==> src/rtl/spi_pkg.sv <==
// rtl/spi_pkg.sv - shared state encoding, SPI mode constants and clog2 helper
package spi_pkg;

  typedef enum logic [2:0] {
    ST_IDLE  = 3'd0,
    ST_SETUP = 3'd1,
    ST_LOW   = 3'd2,
    ST_HIGH  = 3'd3,
    ST_HOLD  = 3'd4
  } spi_state_e;

  localparam logic CPOL = 1'b0;
  localparam logic CPHA = 1'b0;

  // Never returns less than 1 so single-value counters still get a bit.
  function automatic int clog2(input int value);
    int result;
    int rem;
    result = 0;
    rem = value - 1;
    while (rem > 0) begin
      result = result + 1;
      rem = rem >> 1;
    end
    return (result < 1) ? 1 : result;
  endfunction

endpackage

==> src/rtl/spi_master_ctrl_if.sv <==
// rtl/spi_master_ctrl_if.sv - host handshake and SPI pin bundle for the master
interface spi_master_ctrl_if #(
  parameter int DATA_W = 8
);
  logic              start;
  logic [DATA_W-1:0] tx_data;
  logic              busy;
  logic              done;
  logic [DATA_W-1:0] rx_data;
  logic              cs_n;
  logic              sclk;
  logic              mosi;
  logic              miso;

  modport master (
    input  start, tx_data, miso,
    output busy, done, rx_data, cs_n, sclk, mosi
  );

  modport slave (
    output start, tx_data, miso,
    input  busy, done, rx_data, cs_n, sclk, mosi
  );
endinterface

==> src/rtl/spi_sclk_gen.sv <==
// rtl/spi_sclk_gen.sv - half-period counter producing phase_end and the sclk level
module spi_sclk_gen
  import spi_pkg::*;
#(
  parameter int CLK_DIV = 4
) (
  input  logic clk,
  input  logic reset_n,
  input  logic en,
  input  logic launch,
  output logic phase_end,
  output logic sclk
);
  localparam int HP_W = clog2(CLK_DIV);

  logic [HP_W-1:0] hp_cnt;

  assign phase_end = en && (hp_cnt == HP_W'(CLK_DIV - 1));

  // launch opens the first high phase directly; the first low phase is the setup time.
  always_ff @(posedge clk or negedge reset_n) begin
    if (!reset_n) begin
      hp_cnt <= '0;
      sclk   <= CPOL;
    end else if (launch) begin
      hp_cnt <= '0;
      sclk   <= ~CPOL;
    end else if (phase_end) begin
      hp_cnt <= '0;
      sclk   <= ~sclk;
    end else if (en) begin
      hp_cnt <= hp_cnt + 1'b1;
    end else begin
      hp_cnt <= '0;
      sclk   <= CPOL;
    end
  end

endmodule

==> src/rtl/spi_master_ctrl.sv <==
// rtl/spi_master_ctrl.sv - SPI mode-0 master: start/busy/done host side, MSB-first shifting
module spi_master_ctrl
  import spi_pkg::*;
#(
  parameter int DATA_W   = 8,
  parameter int CLK_DIV  = 4,
  parameter int CS_SETUP = 2,
  parameter int CS_HOLD  = 2
) (
  input logic               clk,
  input logic               reset_n,
  spi_master_ctrl_if.master bus
);
  localparam int BIT_W     = clog2(DATA_W + 1);
  localparam int GUARD_MAX = (CS_SETUP > CS_HOLD) ? CS_SETUP : CS_HOLD;
  localparam int GUARD_W   = clog2(GUARD_MAX + 1);

  spi_state_e         state_q, state_d;
  logic [DATA_W-1:0]  tx_sr_q, tx_sr_d, tx_next;
  logic [DATA_W-1:0]  rx_sr_q, rx_sr_d;
  logic [DATA_W-1:0]  rx_data_q, rx_data_d;
  logic [BIT_W-1:0]   bit_cnt_q, bit_cnt_d;
  logic [GUARD_W-1:0] guard_q, guard_d;
  logic               cs_n_q, cs_n_d, mosi_q, mosi_d;
  logic               busy_q, busy_d, done_q, done_d;
  logic               miso_meta, miso_s;
  logic               sclk_en, launch, phase_end, sclk_q;

  assign sclk_en = (state_q == ST_HIGH) || (state_q == ST_LOW);
  assign tx_next = tx_sr_q << 1;

  spi_sclk_gen #(.CLK_DIV(CLK_DIV)) u_sclk_gen (
    .clk       (clk),
    .reset_n   (reset_n),
    .en        (sclk_en),
    .launch    (launch),
    .phase_end (phase_end),
    .sclk      (sclk_q)
  );

  always_ff @(posedge clk or negedge reset_n) begin
    if (!reset_n) state_q <= ST_IDLE;
    else          state_q <= state_d;
  end

  always_comb begin
    state_d   = state_q;
    tx_sr_d   = tx_sr_q;
    rx_sr_d   = rx_sr_q;
    rx_data_d = rx_data_q;
    bit_cnt_d = bit_cnt_q;
    guard_d   = guard_q;
    cs_n_d    = cs_n_q;
    mosi_d    = mosi_q;
    busy_d    = busy_q;
    done_d    = 1'b0;
    launch    = 1'b0;
    case (state_q)
      ST_IDLE: begin
        bit_cnt_d = '0;
        guard_d   = '0;
        if (bus.start) begin
          tx_sr_d = bus.tx_data;
          rx_sr_d = '0;
          mosi_d  = bus.tx_data[DATA_W-1];
          cs_n_d  = 1'b0;
          busy_d  = 1'b1;
          state_d = ST_SETUP;
        end
      end
      ST_SETUP: begin
        if (guard_q == GUARD_W'(CS_SETUP - 1)) begin
          guard_d = '0;
          launch  = 1'b1;
          state_d = ST_HIGH;
        end else begin
          guard_d = guard_q + 1'b1;
        end
      end
      ST_HIGH: begin
        if (phase_end) begin
          rx_sr_d   = (rx_sr_q << 1) | DATA_W'(miso_s);
          bit_cnt_d = bit_cnt_q + 1'b1;
          if (bit_cnt_q == BIT_W'(DATA_W - 1)) begin
            state_d = ST_HOLD;
          end else begin
            // Next bit goes out on the same edge that drops sclk.
            tx_sr_d = tx_next;
            mosi_d  = tx_next[DATA_W-1];
            state_d = ST_LOW;
          end
        end
      end
      ST_LOW: begin
        if (phase_end) state_d = ST_HIGH;
      end
      ST_HOLD: begin
        if (guard_q == GUARD_W'(CS_HOLD - 1)) begin
          guard_d   = '0;
          cs_n_d    = 1'b1;
          busy_d    = 1'b0;
          done_d    = 1'b1;
          rx_data_d = rx_sr_q;
          mosi_d    = 1'b0;
          state_d   = ST_IDLE;
        end else begin
          guard_d = guard_q + 1'b1;
        end
      end
      default: state_d = ST_IDLE;
    endcase
  end

  always_ff @(posedge clk or negedge reset_n) begin
    if (!reset_n) begin
      tx_sr_q   <= '0;
      rx_sr_q   <= '0;
      rx_data_q <= '0;
      bit_cnt_q <= '0;
      guard_q   <= '0;
      cs_n_q    <= 1'b1;
      mosi_q    <= 1'b0;
      busy_q    <= 1'b0;
      done_q    <= 1'b0;
      miso_meta <= 1'b0;
      miso_s    <= 1'b0;
    end else begin
      tx_sr_q   <= tx_sr_d;
      rx_sr_q   <= rx_sr_d;
      rx_data_q <= rx_data_d;
      bit_cnt_q <= bit_cnt_d;
      guard_q   <= guard_d;
      cs_n_q    <= cs_n_d;
      mosi_q    <= mosi_d;
      busy_q    <= busy_d;
      done_q    <= done_d;
      miso_meta <= bus.miso;
      miso_s    <= miso_meta;
    end
  end

  assign bus.cs_n    = cs_n_q;
  assign bus.sclk    = sclk_q;
  assign bus.mosi    = mosi_q;
  assign bus.busy    = busy_q;
  assign bus.done    = done_q;
  assign bus.rx_data = rx_data_q;

endmodule

==> src/flat_wrapper.sv <==
// flat-port wrapper written by rule: the top's interface ports become plain ports
module spi_master_ctrl_flat import spi_pkg::*;
#(
  parameter int DATA_W   = 8,
  parameter int CLK_DIV  = 4,
  parameter int CS_SETUP = 2,
  parameter int CS_HOLD  = 2
)
  (clk, reset_n, bus_start, bus_tx_data, bus_miso, bus_busy, bus_done, bus_rx_data, bus_cs_n, bus_sclk, bus_mosi);
  spi_master_ctrl_if #(.DATA_W(DATA_W)) bus_i ();
  input logic clk;
  input logic reset_n;
  input wire logic [$bits(bus_i.start)-1:0] bus_start;
  input wire logic [$bits(bus_i.tx_data)-1:0] bus_tx_data;
  input wire logic [$bits(bus_i.miso)-1:0] bus_miso;
  output wire logic [$bits(bus_i.busy)-1:0] bus_busy;
  output wire logic [$bits(bus_i.done)-1:0] bus_done;
  output wire logic [$bits(bus_i.rx_data)-1:0] bus_rx_data;
  output wire logic [$bits(bus_i.cs_n)-1:0] bus_cs_n;
  output wire logic [$bits(bus_i.sclk)-1:0] bus_sclk;
  output wire logic [$bits(bus_i.mosi)-1:0] bus_mosi;
  assign bus_i.start = bus_start;
  assign bus_i.tx_data = bus_tx_data;
  assign bus_i.miso = bus_miso;
  assign bus_busy = bus_i.busy;
  assign bus_done = bus_i.done;
  assign bus_rx_data = bus_i.rx_data;
  assign bus_cs_n = bus_i.cs_n;
  assign bus_sclk = bus_i.sclk;
  assign bus_mosi = bus_i.mosi;
  spi_master_ctrl #(.DATA_W(DATA_W), .CLK_DIV(CLK_DIV), .CS_SETUP(CS_SETUP), .CS_HOLD(CS_HOLD)) u_core (.clk(clk), .reset_n(reset_n), .bus(bus_i));
endmodule
==> config.mk <==
export PLATFORM = ihp-sg13g2
export DESIGN_NAME = spi_master_ctrl_flat
export DESIGN_NICKNAME = d
export VERILOG_FILES = /design/src/rtl/spi_pkg.sv /design/src/rtl/spi_master_ctrl_if.sv /design/src/rtl/spi_sclk_gen.sv /design/src/rtl/spi_master_ctrl.sv /design/src/flat_wrapper.sv
export SDC_FILE = /design/constraint.sdc
export NUM_CORES = 1
export LEC_CHECK = 0
export ABC_AREA = 1
export BUFFER_PORTS_ARGS = -buffer_cell sg13g2_buf_1
export CORE_ASPECT_RATIO = 1.2
export CORE_MARGIN = 20
export CORE_UTILIZATION = 30
export CTS_BUF_LIST = sg13g2_buf_8
export DETAILED_ROUTE_END_ITERATION = 16
export SETUP_SLACK_MARGIN = 0.15
export SYNTH_ARGS = -nofsm -noshare
export SYNTH_HDL_FRONTEND = slang
export SYNTH_SLANG_ARGS = --single-unit
==> constraint.sdc <==
create_clock -name clk -period 1.3 [get_ports clk]
set_clock_uncertainty 0.1 [all_clocks]
set_input_delay 0.065 -clock clk [delete_from_list [all_inputs] [get_ports clk]]
set_output_delay 0.065 -clock clk [all_outputs]
set_load 0.01 [all_outputs]
==> results by group, run 1 <==
Global routing
  – GRT Overall Usage: 3.80%
  – Vias in the first global route: 1503
  – Global-route wire length before repair: 8.97 mm
  – Total grt overflow: 0
  – Initial antenna violation count: 0
  – Largest net degree at the start of global routing: 9

Yosys
  – Yosys Warn Count: 1
  – Syn nets: 218
  – Leading area contributor after synthesis: dfrbpq_1
  – Synthesized instance count: 206
  – Syn avg cell area: 16.7 sq um
  – Synth Register Bits: 41
  – Post-synthesis sequential area ratio: 58.3%
  – Top FF cell, synth: dfrbpq_1
  – Synth top area share: 58.3%
  – Unique cell type count in the Yosys netlist: 23
  – Most frequent cells after synthesis: nand2_1, dfrbpq_1, inv_1, o21ai_1, nand3_1
  – Mapped Area: 3440 sq um
  – Ranking of synthesized cells by area: dfrbpq_1, nand2_1, o21ai_1, mux2_1, nand3_1
  – Most frequent cell after synthesis: nand2_1

Clock network
  – Clock Sinks: 41
  – CTS Buf Count: 9
  – CTS root buf: buf_8
  – CTS clk-pin slew, worst paths: 0.03 ns
  – Clock latency at the later pin of the worst-skew pair: 0.17 ns
  – H-tree depth: 3
  – CTS tree: built
  – Clock tree buffer depth: 2

Place
  – Dpl hpwl: 4.05 mm
  – Port bufs: 24
  – Gpl congestion: 0.507

Final layout
  – ANT cells: 0
  – Area Growth Syn to Fin: 21.9%
  – Share of layout cells above drive strength 1: 14.7%
  – Nets: 285

Floorplan
  – Std-Cell Rows: 30
  – Initial Utilization: 31.2%
  – Well tap count: 0
  – Die X: 138 microns
  – Die Ht: 157 microns
  – Core box area: 11000 sq um
  – Total die area: 21700 sq um
  – IO Count: 25

STA
  – Min Tclk post-route: 1.14 ns
  – RSZ-0062 raised after global routing: true
  – Slew headroom: 91.5%
  – Final setup vio count: 0
  – Final Hold Viols: 0
  – Least-Margin Pin Slew: 0.214 ns
  – Pins over their fanout limit: 0
  – Setup TNS: 0 ns
  – Final Max Tran Viols: 0
  – Final period util: 87.7%
  – FMAX: 877 MHz

Power and ir drop
  – Switching share of power: 26.0%
  – Peak supply drop: 6980 uV
  – Leak: 453 nW
  – Internal: 3.25 mW
  – Combinational power share: 26.7%
  – Sequential power share: 53.6%
  – Clock power frac: 19.7%
  – Total power: 4.39 mW
  – Pwr per Cell Area: 1050 nW/um^2
  – Psw: 1.14 mW

Worst setup path
  – CP Class: flip-flop to flip-flop
  – Worst reg-to-reg setup slack: 0.16 ns
  – CP max FO: 8
  – Arrival @ worst endpoint: 1.08 ns
  – CP startpoint kind: flip-flop
  – Critical Path RT: 1.24 ns
  – Critical path endpoint category: flip-flop

Outcome
  – Outcome: complete, no violations

Routing
  – Drt total wl: 5.75 mm
  – Via density: 5.39
  – DRT iter0 DRCs: 60
  – 1st-pass router iterations: 4
  – Wire per inst: 20.7 microns
  – Residual DRC count: 0
  – Via count: 1499
  – Antenna viol nets, final: 0

Job
  – Max-cap viol count: 0

Worst hold path
  – Type of the tightest min-delay check: primary input to flip-flop
## power groups by stage
| stage | Clock, mW | Sequential (mW) | Combinational, mW |
|---|---|---|---|
| after floorplan | 0 | 2.33 | 0.737 |
| after global placement | 0 | 2.35 | 0.876 |
| after detailed placement | 0 | 2.36 | 0.903 |
| after CTS | 0.890 | 2.35 | 0.995 |
| after global routing | 0.938 | 2.38 | 1.30 |
| final | 0.864 | 2.35 | 1.17 |
## timing repair
| action | in CTS | in global routing |
|---|---|---|
| setup buffers | 4 | 12 |
| endpoints found under the setup margin | 15 | 23 |
| resized for setup | 12 | 15 |
| hold buffers | 2 | 0 |
| pin swaps | 5 | 9 |
| endpoints found under the hold margin | 2 | 0 |
## flip-flops by register name (all words and copies together) (netlist names), 2 cells and up
register	flops
u_core.bus.rx_data	8
u_core.rx_sr_q	8
u_core.tx_sr_q	7
u_core.bit_cnt_q	4
u_core.state_q	3
u_core.guard_q	2
u_core.u_sclk_gen.hp_cnt	2
## cells by family (layout without fill, tap and decap cells)
| logic type | after synthesis | after routing | share of synthesized area (%) |
|---|---|---|---|
| muxes | 8 | 8 | 4.22 |
| DFF | 41 | 41 | 58.3 |
| AOI/OAI and AO/OA | 28 | 28 | 7.53 |
| buffers and inverters | 32 | 104 | 7.64 |
| and+or+nand+nor | 97 | 97 | 22.3 |
## stage by stage
step / hold WS [ns] / util (%) / setup slack (ns) / instances / cell area, sq um
2_1_floorplan: -0.00277 / - / 0.160 / 206 / 3440
3_5_place_dp: 0.0538 / 33.2 / -0.00894 / 244 / 3660
5_1_grt: 0.00766 / 38.0 / 0.104 / 278 / 4200
3_3_place_gp: 0.0507 / 33.2 / 0.0102 / 244 / 3660
4_1_cts: 0.00316 / 36.5 / 0.165 / 266 / 4040
6_report: 0.00683 / 38.0 / 0.159 / 278 / 4200
## path summary, 6_finish.rpt
check / startpoint / endpoint / cells after the start
min reg2reg: u_core.miso_meta / u_core.miso_s / 0
max: u_core.state_q[2] / u_core.rx_sr_q[5] / 9
min in group asynchronous: reset_n / u_core.miso_meta / 1
min: bus_start / u_core.bus.busy / 3
max in group asynchronous: reset_n / u_core.guard_q[0] / 3
max reg2reg: u_core.state_q[2] / u_core.rx_sr_q[5] / 9
## metal layers
layer / GRT usage, % / wire length [microns]
Metal4: 0 / 74
Metal3: 5.83 / 2520
Metal5: 0 / 0
Metal2: 9.96 / 3160
## cells in the final DEF, fill, tap and decap left out, types with 3 or more instances in the layout
cell	n
mux2_1	8
nand2_1	51
a21oi_1	6
nand3_1	16
nor2_2	7
dfrbpq_1	38
buf_2	6
dfrbpq_2	3
buf_8	14
inv_1	29
nor2_1	11
buf_1	48
o21ai_1	20
nand2_2	5
## critical path, cell delays in order, from the launching register on
cell      delay (ns)
dfrbpq_2        0.19
buf_1           0.09
nor2_2          0.07
nand3_1         0.14
nor2b_2         0.13
buf_8           0.09
inv_8           0.03
buf_8           0.07
nand2_1         0.05
o21ai_1         0.05
## area by class of cell
type	instances	area, sq um
fillers	695	6850
flip-flops and latches	41	2010
repair buffers	62	568
clock inverters	7	38.1
inverters	26	163
multi-input cells	133	1200
clock buffers	9	212
Note: power is estimated with default switching activity, not from simulation.
==> inputs of run 2 (changes only) <==
Settings changed: ABC_CLOCK_PERIOD_IN_PS set to 1170.
Clock period 1.3 ns to 1.17 ns, I/O delays scaled along.
==> results by group, run 2 (synthesis gave the netlist of run 1 again) <==
Clock network
  – H-tree depth: 3 (unchanged)
  – Clock Sinks: 41 (unchanged)
  – CTS root buf: buf_8
  – CTS Buf Count: 9 (unchanged)
  – Clock latency at the later pin of the worst-skew pair: 0.17 ns (about the same)
  – Clock tree buffer depth: 2 (unchanged)
  – CTS clk-pin slew, worst paths: 0.03 ns (about the same)
  – CTS tree: built

STA
  – Slew headroom: 91.5% (about the same)
  – Final period util: 96.7% (+9.0 points)
  – Least-Margin Pin Slew: 0.213 ns (-0.000596 ns)
  – Pins over their fanout limit: 0 (unchanged)
  – Min Tclk post-route: 1.13 ns (-0.00876 ns)
  – Final Max Tran Viols: 0 (unchanged)
  – RSZ-0062 raised after global routing: true
  – Final Hold Viols: 0 (unchanged)
  – FMAX: 883 MHz (+0.77%)
  – Final setup vio count: 0 (unchanged)

Final layout
  – Most frequent cells in the layout: nand2_1, buf_1, dfrbpq_1
  – Area Growth Syn to Fin: 26.5%
  – Fillers: 706 (+1.6%)
  – Design area: 4360 sq um (+3.8%)
  – Nets: 287 (+0.70%)
  – ANT cells: 0 (unchanged)
  – Most common cell after layout, fill and taps aside: nand2_1
  – Share of layout cells above drive strength 1: 16.4% (+1.7 points)
  – Non-Filler Instances: 280 (+0.72%)

Global routing
  – Initial antenna violation count: 0 (unchanged)
  – Total grt overflow: 0 (unchanged)
  – Vias in the first global route: 1533 (+2.0%)
  – Largest net degree at the start of global routing: 9 (unchanged)
  – Global-route wire length before repair: 8.86 mm (-1.2%)
  – GRT Overall Usage: 3.78% (-0.024 points)

Floorplan
  – Total die area: 21700 sq um (unchanged)
  – Std-Cell Rows: 30 (unchanged)
  – Die X: 138 microns (unchanged)
  – Core box area: 11000 sq um (unchanged)
  – Well tap count: 0 (unchanged)
  – Initial Utilization: 31.2% (unchanged)
  – IO Count: 25 (unchanged)
  – Die Ht: 157 microns (unchanged)

Place
  – Post-placement cell count: 250 (+2.5%)
  – Gpl congestion: 0.508 (+0.18%)
  – Dpl hpwl: 4.03 mm (-0.47%)
  – Post-DP Area: 3780 sq um (+3.2%)
  – Port bufs: 24 (unchanged)

Worst setup path
  – CP max stage cell: dfrbpq_2
  – Arrival @ worst endpoint: 1.09 ns (about the same)
  – Most frequent CP cell: nor2_2
  – Critical R2R Capture: u_core.tx_sr_q[2]
  – CP Class: flip-flop to flip-flop
  – CP max FO: 7 (-1)
  – Critical Path Start: u_core.state_q[0]
  – RR Startpoint: u_core.state_q[0]
  – CP startpoint kind: flip-flop
  – CP peak stage delay: 0.19 ns (about the same)
  – CP endpoint: u_core.tx_sr_q[2]
  – Critical path, cell by cell: nor2_2 > inv_1 > nor2_2 > nor2_2 > nor2b_2 > buf_8 > nand2_2 > nand2_1 > nand2_1
  – Crit. path cell count: 9 (unchanged)
  – Critical path endpoint category: flip-flop
  – CP Buf/Inv Count: 2 (-2)
  – Worst reg-to-reg setup slack: 0.04 ns (-0.12 ns)
  – Reg2Reg Depth: 9 (unchanged)
  – Critical Path RT: 1.13 ns (-0.11 ns)
  – CP delay by family, top: simple AND/OR/NAND/NOR gates

Power and ir drop
  – Pwr per Cell Area: 1160 nW/um^2 (+11%)
  – Peak supply drop: 10100 uV (+45%)
  – Leak: 441 nW (-2.5%)

Routing
  – Via density: 5.32 (-1.3%)
  – Via count: 1490 (-0.60%)
  – 1st-pass router iterations: 4 (unchanged)
  – DRT iter0 DRCs: 47 (-22%)
  – Residual DRC count: 0 (unchanged)
  – Wire per inst: 19.6 microns (-5.2%)
  – Drt total wl: 5.49 mm (-4.5%)
  – Antenna viol nets, final: 0 (unchanged)

Worst hold path
  – Hold Crit Start: bus_start
  – Type of the tightest min-delay check: primary input to flip-flop

Job
  – Max-cap viol count: 0 (unchanged)

Outcome
  – Outcome: complete, no violations
==> run 2: cell count changes in the layout (fill, tap and decap cells not counted), sizes merged <==
cell	change
buf	+2
==> run 2: through the flow <==
step           power [mW]  setup WS [ns]  hold slack (ns)  util [%]  TNS (ns)
3_5_place_dp         3.75         0.0141           0.0451      34.2         0
3_3_place_gp         3.72         0.0548           0.0451      34.2         0
4_1_cts              4.84         0.0856         0.000306      37.9         0
2_1_floorplan        3.41         0.0688         -0.00927         -         0
6_report             5.06         0.0381         0.000781      39.4         0
5_1_grt              5.34        -0.0190           0.0146      39.4   -0.0672
==> run 2: worst min-delay path by stage <==
| stage | depth (start not counted) | to | slack (ns) |
|---|---|---|---|
| finish | 3 | u_core.bus.cs_n | 0.0008 |
| global route | 3 | u_core.bus.cs_n | 0.01 |
| CTS | 3 | u_core.bus.busy | 0.0003 |
| detailed placement | 1 | u_core.miso_meta | 0.05 |
| global placement | 1 | u_core.miso_meta | 0.05 |
| floorplan | 0 | u_core.miso_meta | -0.009 |
==> run 2: where the power goes <==
group          total [mW]  internal [mW]  switching, mW
sequential           2.61           2.43          0.173
clock               0.958          0.582          0.375
combinational        1.50          0.769          0.729
==> run 2: repair_timing <==
item	in CTS	in global routing
gates resized for setup	12	19
setup endpoints to repair	25	31
endpoints found under the hold margin	2	0
pin swaps	2	7
hold buffers	2	0
setup buffers	10	2
==> run 2: worst min-delay path, delay by kind of cell <==
family                 cells  cell delay [ns]
buffers and inverters      1             0.07
AND/OR/NAND/NOR            1             0.06
AO/OA/AOI/OAI              1             0.05
==> run 2: layout make-up <==
class	instances	area [sq um]	share of cell area, %
timing repair buffer	64	715	16.4
sequential	41	2010	46.2
clock buffer	9	212	4.87
clock inverter	7	38.1	0.875
inverter	26	161	3.71
multi-input combinational	133	1220	27.9
==> run 2: layer usage <==
layer | track usage, % | vias up | routed length [microns]
Metal5 | 0 | - | 0
Metal2 | 9.08 | 644 | 2860
Metal4 | 0 | 0 | 45
Metal1 | - | 838 | -
Metal3 | 6.38 | 8 | 2590
==> inputs of run 3 (changes only) <==
Settings changed: CELL_PAD_IN_SITES_DETAIL_PLACEMENT set to 0, CELL_PAD_IN_SITES_GLOBAL_PLACEMENT set to 1, PLACE_DENSITY_LB_ADDON set to 0.1.
==> results by group, run 3 (synthesis gave the netlist of run 1 again) <==
Floorplan
  – Die Ht: 157 microns (unchanged)
  – Total die area: 21700 sq um (unchanged)
  – Std-Cell Rows: 30 (unchanged)
  – Die X: 138 microns (unchanged)
  – Well tap count: 0 (unchanged)
  – Initial Utilization: 31.2% (unchanged)
  – IO Count: 25 (unchanged)
  – Core box area: 11000 sq um (unchanged)

Power and ir drop
  – Peak supply drop: 8500 uV (-16%)
  – Leak: 434 nW (-1.8%)
  – Clock power frac: 19.2% (+0.3 points)
  – Switching share of power: 25.7% (+0.45 points)
  – Combinational power share: 28.7% (-0.9 points)
  – Pwr per Cell Area: 1140 nW/um^2 (-2.3%)
  – Internal: 3.72 mW (-1.8%)
  – Psw: 1.28 mW (+0.54%)
  – Sequential power share: 52.1% (+0.6 points)
  – Total power: 5.00 mW (-1.2%)

Place
  – Gpl congestion: 0.513 (+1.1%)
  – Port bufs: 24 (unchanged)
  – Dpl hpwl: 4.25 mm (+5.5%)
  – Post-DP Area: 3800 sq um (+0.38%)

STA
  – Min Tclk post-route: 1.08 ns (-0.0532 ns)
  – FMAX: 927 MHz (+4.9%)
  – Final setup vio count: 0 (unchanged)
  – Least-Margin Pin Slew: 0.232 ns (+0.0183 ns)
  – Slew headroom: 90.8% (-0.73 points)
  – Final hold slack: 0.0379 ns (+0.0371 ns)
  – Final Hold Viols: 0 (unchanged)
  – Final Max Tran Viols: 0 (unchanged)
  – RSZ-0062 raised after global routing: true
  – Final period util: 92.2% (-4.5 points)
  – Pins over their fanout limit: 0 (unchanged)

Global routing
  – GRT Overall Usage: 3.96% (+0.19 points)
  – Initial antenna violation count: 0 (unchanged)
  – Largest net degree at the start of global routing: 9 (unchanged)
  – Global-route wire length before repair: 9.25 mm (+4.4%)
  – Total grt overflow: 0 (unchanged)
  – Vias in the first global route: 1538 (+0.33%)

Job
  – Max-cap viol count: 0 (unchanged)

Routing
  – Via count: 1460 (-2.0%)
  – Residual DRC count: 0 (unchanged)
  – Routed wl Metal3: 2.73 mm (+5.6%)
  – DRT iter0 DRCs: 44 (-6.4%)
  – Drt total wl: 5.80 mm (+5.5%)
  – Wire per inst: 20.6 microns (+5.1%)
  – Metal4 WL post-DR: 24 microns (-47%)
  – 1st-pass router iterations: 4 (unchanged)
  – Antenna viol nets, final: 0 (unchanged)
  – Via density: 5.20 (-2.4%)
  – Metal2 wire length: 3.04 mm (+6.2%)

Clock network
  – CTS clk-pin slew, worst paths: 0.03 ns (about the same)
  – CTS Buf Count: 9 (unchanged)
  – CTS tree: built
  – CTS root buf: buf_8
  – Clock Sinks: 41 (unchanged)
  – Clock tree buffer depth: 2 (unchanged)
  – Clock latency at the later pin of the worst-skew pair: 0.17 ns (about the same)
  – H-tree depth: 3 (unchanged)

Worst setup path
  – CP peak stage delay: 0.20 ns (about the same)
  – CP delay by family, top: simple AND/OR/NAND/NOR gates
  – Critical Path RT: 1.13 ns (about the same)
  – CP max stage cell: dfrbpq_2
  – CP Class: flip-flop to flip-flop
  – CP startpoint kind: flip-flop
  – CP max FO: 7 (unchanged)
  – Reg2Reg Depth: 9 (unchanged)
  – Arrival @ worst endpoint: 1.03 ns (-0.06 ns)
  – Critical path, cell by cell: inv_2 > nand3_1 > nor2_2 > nor2_2 > nor2b_2 > buf_8 > nand2_2 > nand2_1 > nand2_1
  – Critical path endpoint category: flip-flop
  – CP Buf/Inv Count: 2 (unchanged)
  – Crit. path cell count: 9 (unchanged)

Final layout
  – ANT cells: 0 (unchanged)
  – Most common cell after layout, fill and taps aside: nand2_1
  – Share of layout cells above drive strength 1: 21.4% (+4.9 points)
  – Most frequent cells in the layout: nand2_1, buf_1, dfrbpq_1
  – Area Growth Syn to Fin: 27.9%
  – Design area: 4400 sq um (+1.1%)
  – Fillers: 731 (+3.5%)
  – Nets: 288 (+0.35%)

Worst hold path
  – WHS Path Cells: 5 (+2)
  – Type of the tightest min-delay check: primary input to flip-flop

Outcome
  – Outcome: complete, no violations
[run 3: changes by cell type in the layout (fill, tap and decap cells not counted), moves of 2 or more]
| cell | previous run | this run |
|---|---|---|
| nor2_2 | 8 | 10 |
| buf_1 | 49 | 43 |
| nand2_1 | 51 | 44 |
| buf_2 | 1 | 7 |
| nor2_1 | 10 | 8 |
| nand2_2 | 5 | 12 |
[run 3: area by class of cell]
cell class | count | area, sq um | area share [%]
Sequential cell | 41 | 2010 | 45.7
Clock inverter | 7 | 38.1 | 0.865
Timing Repair Buffer | 65 | 733 | 16.6
Inverter | 26 | 160 | 3.63
Multi-Input combinational cell | 133 | 1250 | 28.3
Clock buffer | 9 | 212 | 4.82
[run 3: what timing repair did]
action,CTS,global route
hold endpoints to repair,4,0
resized for setup,26,14
pin swaps,6,7
hold buffers,3,0
setup buffers,6,5
setup endpoints to repair,28,34
[run 3: path summary, 6_finish.rpt]
kind / startpoint / slack (ns) / end
min: bus_tx_data[4] / 0.04 / u_core.tx_sr_q[4]
max reg2reg: u_core.state_q[2] / 0.09 / u_core.tx_sr_q[5]
min reg2reg: u_core.miso_meta / 0.09 / u_core.miso_s
max in group asynchronous: reset_n / 0.54 / u_core.rx_sr_q[7]
min in group asynchronous: reset_n / 0.13 / u_core.miso_s
max: u_core.state_q[2] / 0.09 / u_core.tx_sr_q[5]
[run 3: per-stage QoR]
stage / utilization [%] / setup slack [ns] / instances / TNS [ns]
finish: 39.9 / 0.0913 / 281 / 0
global route: 39.9 / 0.00255 / 281 / 0
CTS: 38.8 / 0.106 / 276 / 0
detailed placement: 34.4 / -0.0462 / 251 / -0.284
global placement: 34.4 / 0.000244 / 251 / 0
floorplan: - / 0.0688 / 206 / 0
[run 3: power by group through the flow]
stage / sequential, mW / combinational, mW / clock, mW
after floorplan: 2.59 / 0.819 / 0
after global placement: 2.62 / 1.10 / 0
after detailed placement: 2.61 / 1.10 / 0
after CTS: 2.61 / 1.33 / 0.994
after global routing: 2.64 / 1.61 / 1.05
final: 2.60 / 1.44 / 0.961
[run 3: worst reg2reg max path, stage by stage (launching register included)]
cell      delay (ns)
dfrbpq_2        0.20
inv_2           0.03
nand3_1         0.11
nor2_2          0.09
nor2_2          0.05
nor2b_2         0.07
buf_8           0.10
nand2_2         0.12
nand2_1         0.06
nand2_1         0.04
[run 3: metal layers]
layer   global-route usage, %  share of wire, %  up-vias
Metal5                      0                 0        -
Metal4                      0              0.41        0
Metal3                   6.65                47       10
Metal2                   9.60                52      610
Metal1                      -                 -      840
